## src/rtl/seq_multiplier.sv

```systemverilog
// Multi-cycle radix-2 shift-add multiplier producing a 2*DATA_W product into HI/LO.
// Signed operands are reduced to magnitudes, multiplied unsigned, and the sign is reapplied.
module seq_multiplier #(
  parameter int          DATA_W      = 32,
  parameter logic [5:0]  FUNCT_MULT  = 6'b011000,
  parameter logic [5:0]  FUNCT_MULTU = 6'b011001
) (
  input  logic              clk,
  input  logic              rst_n,
  input  logic [5:0]        funct,
  input  logic              mul_en,
  input  logic              cancel,
  input  logic [DATA_W-1:0] operand_1,
  input  logic [DATA_W-1:0] operand_2,
  output logic              busy,
  output logic              done,
  output logic [DATA_W-1:0] result_hi,
  output logic [DATA_W-1:0] result_lo
);

  localparam int                CNT_W    = $clog2(DATA_W);
  localparam logic [CNT_W-1:0]  CNT_LAST = CNT_W'(DATA_W - 1);
  localparam logic [CNT_W-1:0]  CNT_ONE  = CNT_W'(1);

  typedef enum logic [1:0] {IDLE, CALC, SIGN, DONE} state_t;

  state_t                state;
  logic [DATA_W-1:0]     mcand;
  logic [DATA_W-1:0]     mplier;
  logic [2*DATA_W-1:0]   acc;
  logic [CNT_W-1:0]      cnt;
  logic                  negate;

  logic                  op_signed;
  logic                  valid_funct;
  logic                  accept;
  logic [DATA_W:0]       sum;

  // -2^N maps to 2^N, which is representable as an unsigned magnitude.
  function automatic logic [DATA_W-1:0] magnitude(input logic signed [DATA_W-1:0] v,
                                                  input logic is_signed);
    logic [DATA_W-1:0] r;
    r = (is_signed && v[DATA_W-1]) ? -v : v;
    return r;
  endfunction

  function automatic logic [2*DATA_W-1:0] apply_sign(input logic [2*DATA_W-1:0] p,
                                                     input logic neg);
    return neg ? (~p + (2*DATA_W)'(1)) : p;
  endfunction

  assign op_signed   = (funct == FUNCT_MULT);
  assign valid_funct = (funct == FUNCT_MULT) || (funct == FUNCT_MULTU);
  assign accept      = ((state == IDLE) || (state == DONE)) && mul_en && !cancel && valid_funct;
  assign busy        = (state == CALC) || (state == SIGN) || accept;

  // Add keeps the carry so the shifted-in top bit is exact.
  assign sum = {1'b0, acc[2*DATA_W-1:DATA_W]} + (mplier[0] ? {1'b0, mcand} : '0);

  always_ff @(posedge clk or negedge rst_n) begin
    if (!rst_n) begin
      state     <= IDLE;
      done      <= 1'b0;
      result_hi <= '0;
      result_lo <= '0;
      mcand     <= '0;
      mplier    <= '0;
      acc       <= '0;
      cnt       <= '0;
      negate    <= 1'b0;
    end else begin
      done <= 1'b0;
      if (cancel) begin
        state <= IDLE;
      end else begin
        case (state)
          IDLE, DONE: begin
            if (accept) begin
              mcand  <= magnitude(operand_1, op_signed);
              mplier <= magnitude(operand_2, op_signed);
              negate <= op_signed & (operand_1[DATA_W-1] ^ operand_2[DATA_W-1]);
              acc    <= '0;
              cnt    <= '0;
              state  <= CALC;
            end else begin
              state <= IDLE;
            end
          end
          CALC: begin
            acc    <= {sum, acc[DATA_W-1:1]};
            mplier <= mplier >> 1;
            cnt    <= cnt + CNT_ONE;
            if (cnt == CNT_LAST) state <= SIGN;
          end
          SIGN: begin
            {result_hi, result_lo} <= apply_sign(acc, negate);
            done                   <= 1'b1;
            state                  <= DONE;
          end
          default: state <= IDLE;
        endcase
      end
    end
  end

endmodule

```

## config.mk

```make
export PLATFORM = asap7
export DESIGN_NAME = seq_multiplier
export DESIGN_NICKNAME = d
export VERILOG_FILES = /design/src/rtl/seq_multiplier.sv
export SDC_FILE = /design/constraint.sdc
export NUM_CORES = 1
export LEC_CHECK = 0
export ABC_AREA = 1
export BUFFER_PORTS_ARGS = -buffer_cell BUFx2_ASAP7_75t_R
export CAP_MARGIN = 25
export CORE_UTILIZATION = 60
export CORNER = BC
export DETAILED_ROUTE_END_ITERATION = 12
export PLACE_DENSITY = 0.81
export SYNTH_ARGS = -nofsm -noshare
export SYNTH_HDL_FRONTEND = slang
export SYNTH_SLANG_ARGS = --single-unit
```

## constraint.sdc

```tcl
# times in ps, capacitances in fF
create_clock -name clk -period 405 [get_ports clk]
set_clock_uncertainty 10 [all_clocks]
set_input_delay 0 -clock clk [delete_from_list [all_inputs] [get_ports clk]]
set_output_delay 0 -clock clk [all_outputs]
set_load 0.5 [all_outputs]
```

==> impl_metrics.ini <==
[floorplan]
dieArea_sq_um = 469
start_util_pct = 60.8
core_sq_um = 381
dieWidth_microns = 21.7
fp-row-count = 72
io-pin-count = 140
die_h_microns = 21.7

[cts]
cts.clk_slew.worst_paths_ps = 12
cts_resized = 0
numCtsBuffers = 24
cts_buffer_depth = 3
cts_max_level = 1
cts_setup_buffers = 0
clk_latency_ps = 74
cts_tree = done
cts_num_sinks = 201
cts_root_buf = BUFx4

[critical_path]
cpMostUsedCell = BUFx2
endpoint_kind = flip-flop
cp_slowest_cell = INVx1
crit_arrival_ps = 390
crit_fanout = 29
path_cells = INVx1, NAND2x1, AND2x2, AND2x4, NAND2x2, BUFx3, INVx1, BUFx6f, OAI21x1, BUFx2, BUFx2, NAND2x1, BUFx2
max_stage_delay_ps = 48
critical_path_class = reg2reg
path_buf_inv = 7
required_ps = 453
critPathLaunchType = flip-flop
cpLargestDelayFamily = buffers and inverters

[global_routing]
grt_max_degree = 110
grt_usage_pct = 14.3
grt_pass1_wl_microns = 8740
grt_pass1_vias = 17724
grt_overflow = 0

[logic_synthesis]
synth.avg_cell_area_sq_um = 0.126
synthArstFlopShare_pct = 100
ys_ff_latch = 201
ys.flop_type = DFFASRHQNx1
synth_area_sq_um = 232
syn_inst = 1834
synth-seq-area-share_pct = 32.9
yosysUniqueCellTypes = 45
synth_warnings = 1

[sta]
layout_min_cycle_time_ps = 342
clock.fmax_ghz = 2.93
setup_viol = 0
setup_tns_ps = 0
fin_crit_sh_pct = 84.3
slew_headroom_pct = 15.6
grt_setup_unrepaired = no
worst_pin_slew_ps = 270
hold_viol = 2
timing.final.max_slew_violations = 0
whs_ps = -0.787

[route]
drtIter0Drc = 321
final_antenna_net_count = 0
drcViolationCount = 0
viasPerCell = 6.90
first_pass_iters = 4
routed_wl_microns = 5510
wire_per_inst_microns = 2.04
vias = 18666

[power]
powerDensity_nw_per_um2 = 15500
p_seq_share_pct = 28.0
power_switching_mw = 1.86
comb_power_share_pct = 57.0
design_power_total_mw = 4.42
irDropWorstVdd_v = 0.00581
p_clk_share_pct = 15.0
p_leak_nw = 163
internal_power_mw = 2.56
switching_share_pct = 42.0

[finish]
final_nets = 2620
fillerInstances = 1775
fin_area_sq_um = 286
area_growth_pct = 23.5
drive_above_1_share_pct = 36.7
diodes = 0

[placement]
dpl_cell_area_sq_um = 251
numPortBuffers = 139
gp_congestion = 0.581
hpwl_microns = 3640

[min_path]
holdCritPathClass = in2async

[run]
cap_violations = 0

[run_status]
run_status = finished with violations
violations = negative hold slack
==> synthesized netlist by cell type, drive strengths merged (3+ instances only) <==
| cell | number | area (sq um) |
|---|---|---|
| XNOR2 | 3 | 0.481 |
| NOR2 | 231 | 21.7 |
| AO22 | 40 | 5.28 |
| OR2 | 11 | 0.962 |
| BUF | 65 | 5.51 |
| MAJ | 5 | 0.656 |
| OR3 | 6 | 0.525 |
| AND4 | 17 | 1.74 |
| OA21 | 45 | 4.59 |
| AO21 | 174 | 15.2 |
| OA22 | 4 | 0.583 |
| NAND2 | 146 | 13.6 |
| NOR3 | 12 | 2.06 |
| OAI22 | 24 | 3.50 |
| AOI22 | 3 | 0.437 |
| DFFASRHQN | 201 | 76.2 |
| AND5 | 3 | 0.350 |
| XOR2 | 104 | 16.7 |
| AND2 | 117 | 11.0 |
| AOI21 | 96 | 11.2 |
| OR4 | 3 | 0.306 |
| NAND3 | 24 | 3.85 |
| AND3 | 60 | 5.38 |
| AO32 | 3 | 0.350 |
| INV | 299 | 13.3 |
| OAI21 | 133 | 15.5 |
==> layer usage <==
metal | wire length, microns | GRT usage, % | vias up
M5 | 129 | 2.17 | 0
M2 | 1900 | 32.8 | 10080
M3 | 2890 | 31.5 | 1305
M6 | 0 | 0 | 0
M1 | - | - | 7131
M7 | 0 | 0 | -
M4 | 592 | 2.71 | 150
==> layout make-up <==
cell class	count	area, sq um	share of cell area, %
Clock buffer	40	6.23	2.18
Clock inverter	2	0.146	0.0509
Inverter	299	13.3	4.66
Multi-Input combinational cell	1268	137	47.8
Sequential cell	201	76.2	26.6
Tap cell	144	4.20	1.47
Tie cell	201	8.79	3.07
Timing Repair Buffer	550	40.6	14.2
==> power groups by stage <==
stage | Clock [mW] | Combinational, mW | Sequential (mW)
after detailed placement | 0 | 2.31 | 1.24
after floorplan | 0 | 2.04 | 1.19
after global placement | 0 | 2.29 | 1.24
after CTS | 0.662 | 2.49 | 1.23
after global routing | 0.689 | 2.62 | 1.25
final | 0.662 | 2.52 | 1.24
==> kinds of logic after synthesis <==
family / after synthesis / synth area share (%)
flops: 201 / 32.9
compound gates: 524 / 24.6
fa+ha+maj: 6 / 0.371
xor+xnor: 107 / 7.41
simple gates: 631 / 26.6
other cells: 1 / 0.0189
buf+inv: 364 / 8.13
==> per-stage QoR <==
step / util (%) / cells / worst slack [ps] / hold slack [ps]
after floorplan: - / 2034 / 122 / -26.9
after global placement: 65.9 / 2268 / 91.2 / 9.32
after detailed placement: 65.9 / 2268 / 86.7 / 9.33
after CTS: 75.1 / 2705 / 83.5 / 1.27
after global routing: 75.1 / 2705 / 58.1 / 2.21
final: 75.1 / 2705 / 63.4 / -0.787
==> registers in the layout, indices dropped and copies added, names as in the netlist <==
name and flops:
state 2, negate 1, acc 64, result_lo 32
done 1, mcand 32, mplier 32, result_hi 32
cnt 5
==> worst min-delay path, cell delays in order <==
cell and delay (ps):
BUFx2 10, BUFx2 11, BUFx2 11, BUFx2 11, BUFx4 16, BUFx2 18
BUFx6f 27
==> timing repair <==
item                                   in CTS  in global routing
endpoints found under the hold margin     238                  0
hold buffers                              395                  0
setup endpoints to repair                   0                  0
==> final timing paths <==
kind,to,cells after the start,slack (ps),start
worst max register to register,mcand[26],13,63,state[1]
worst max-delay path,mcand[26],13,63,state[1]
min in group clk,mplier[25],8,6,operand_2[25]
worst min-delay path,mcand[8],7,-0.8,rst_n
max in group asynchronous,result_lo[8],7,261,rst_n
worst min register to register,mplier[20],1,29,mplier[20]
==> layout by cell type (no fill, tap or decap), drive strengths merged <==
| cell | netlist | routed |
|---|---|---|
| NAND3 | 24 | 24 |
| OR5 | 1 | 1 |
| MAJ | 5 | 5 |
| NOR2 | 231 | 231 |
| AND5 | 3 | 3 |
| AOI21 | 96 | 96 |
| XOR2 | 104 | 104 |
| AND3 | 60 | 60 |
| OR4 | 3 | 3 |
| OAI22 | 24 | 24 |
| AND4 | 17 | 17 |
| AO221 | 1 | 1 |
| AOI211 | 1 | 1 |
| TIEHI | 1 | 201 |
| AND2 | 117 | 117 |
| OA21 | 45 | 45 |
| AO32 | 3 | 3 |
| BUF | 65 | 590 |
| FA | 1 | 1 |
| AO22 | 40 | 40 |
| AOI22 | 3 | 3 |
| OA22 | 4 | 4 |
| NOR3 | 12 | 12 |
| INV | 299 | 301 |
| DFFASRHQN | 201 | 201 |
| OAI21 | 133 | 133 |
| AO21 | 174 | 174 |
| XNOR2 | 3 | 3 |
| OR2 | 11 | 11 |
| OR3 | 6 | 6 |
| NAND2 | 146 | 146 |
No activity file was read; power rests on OpenSTA's default activity.
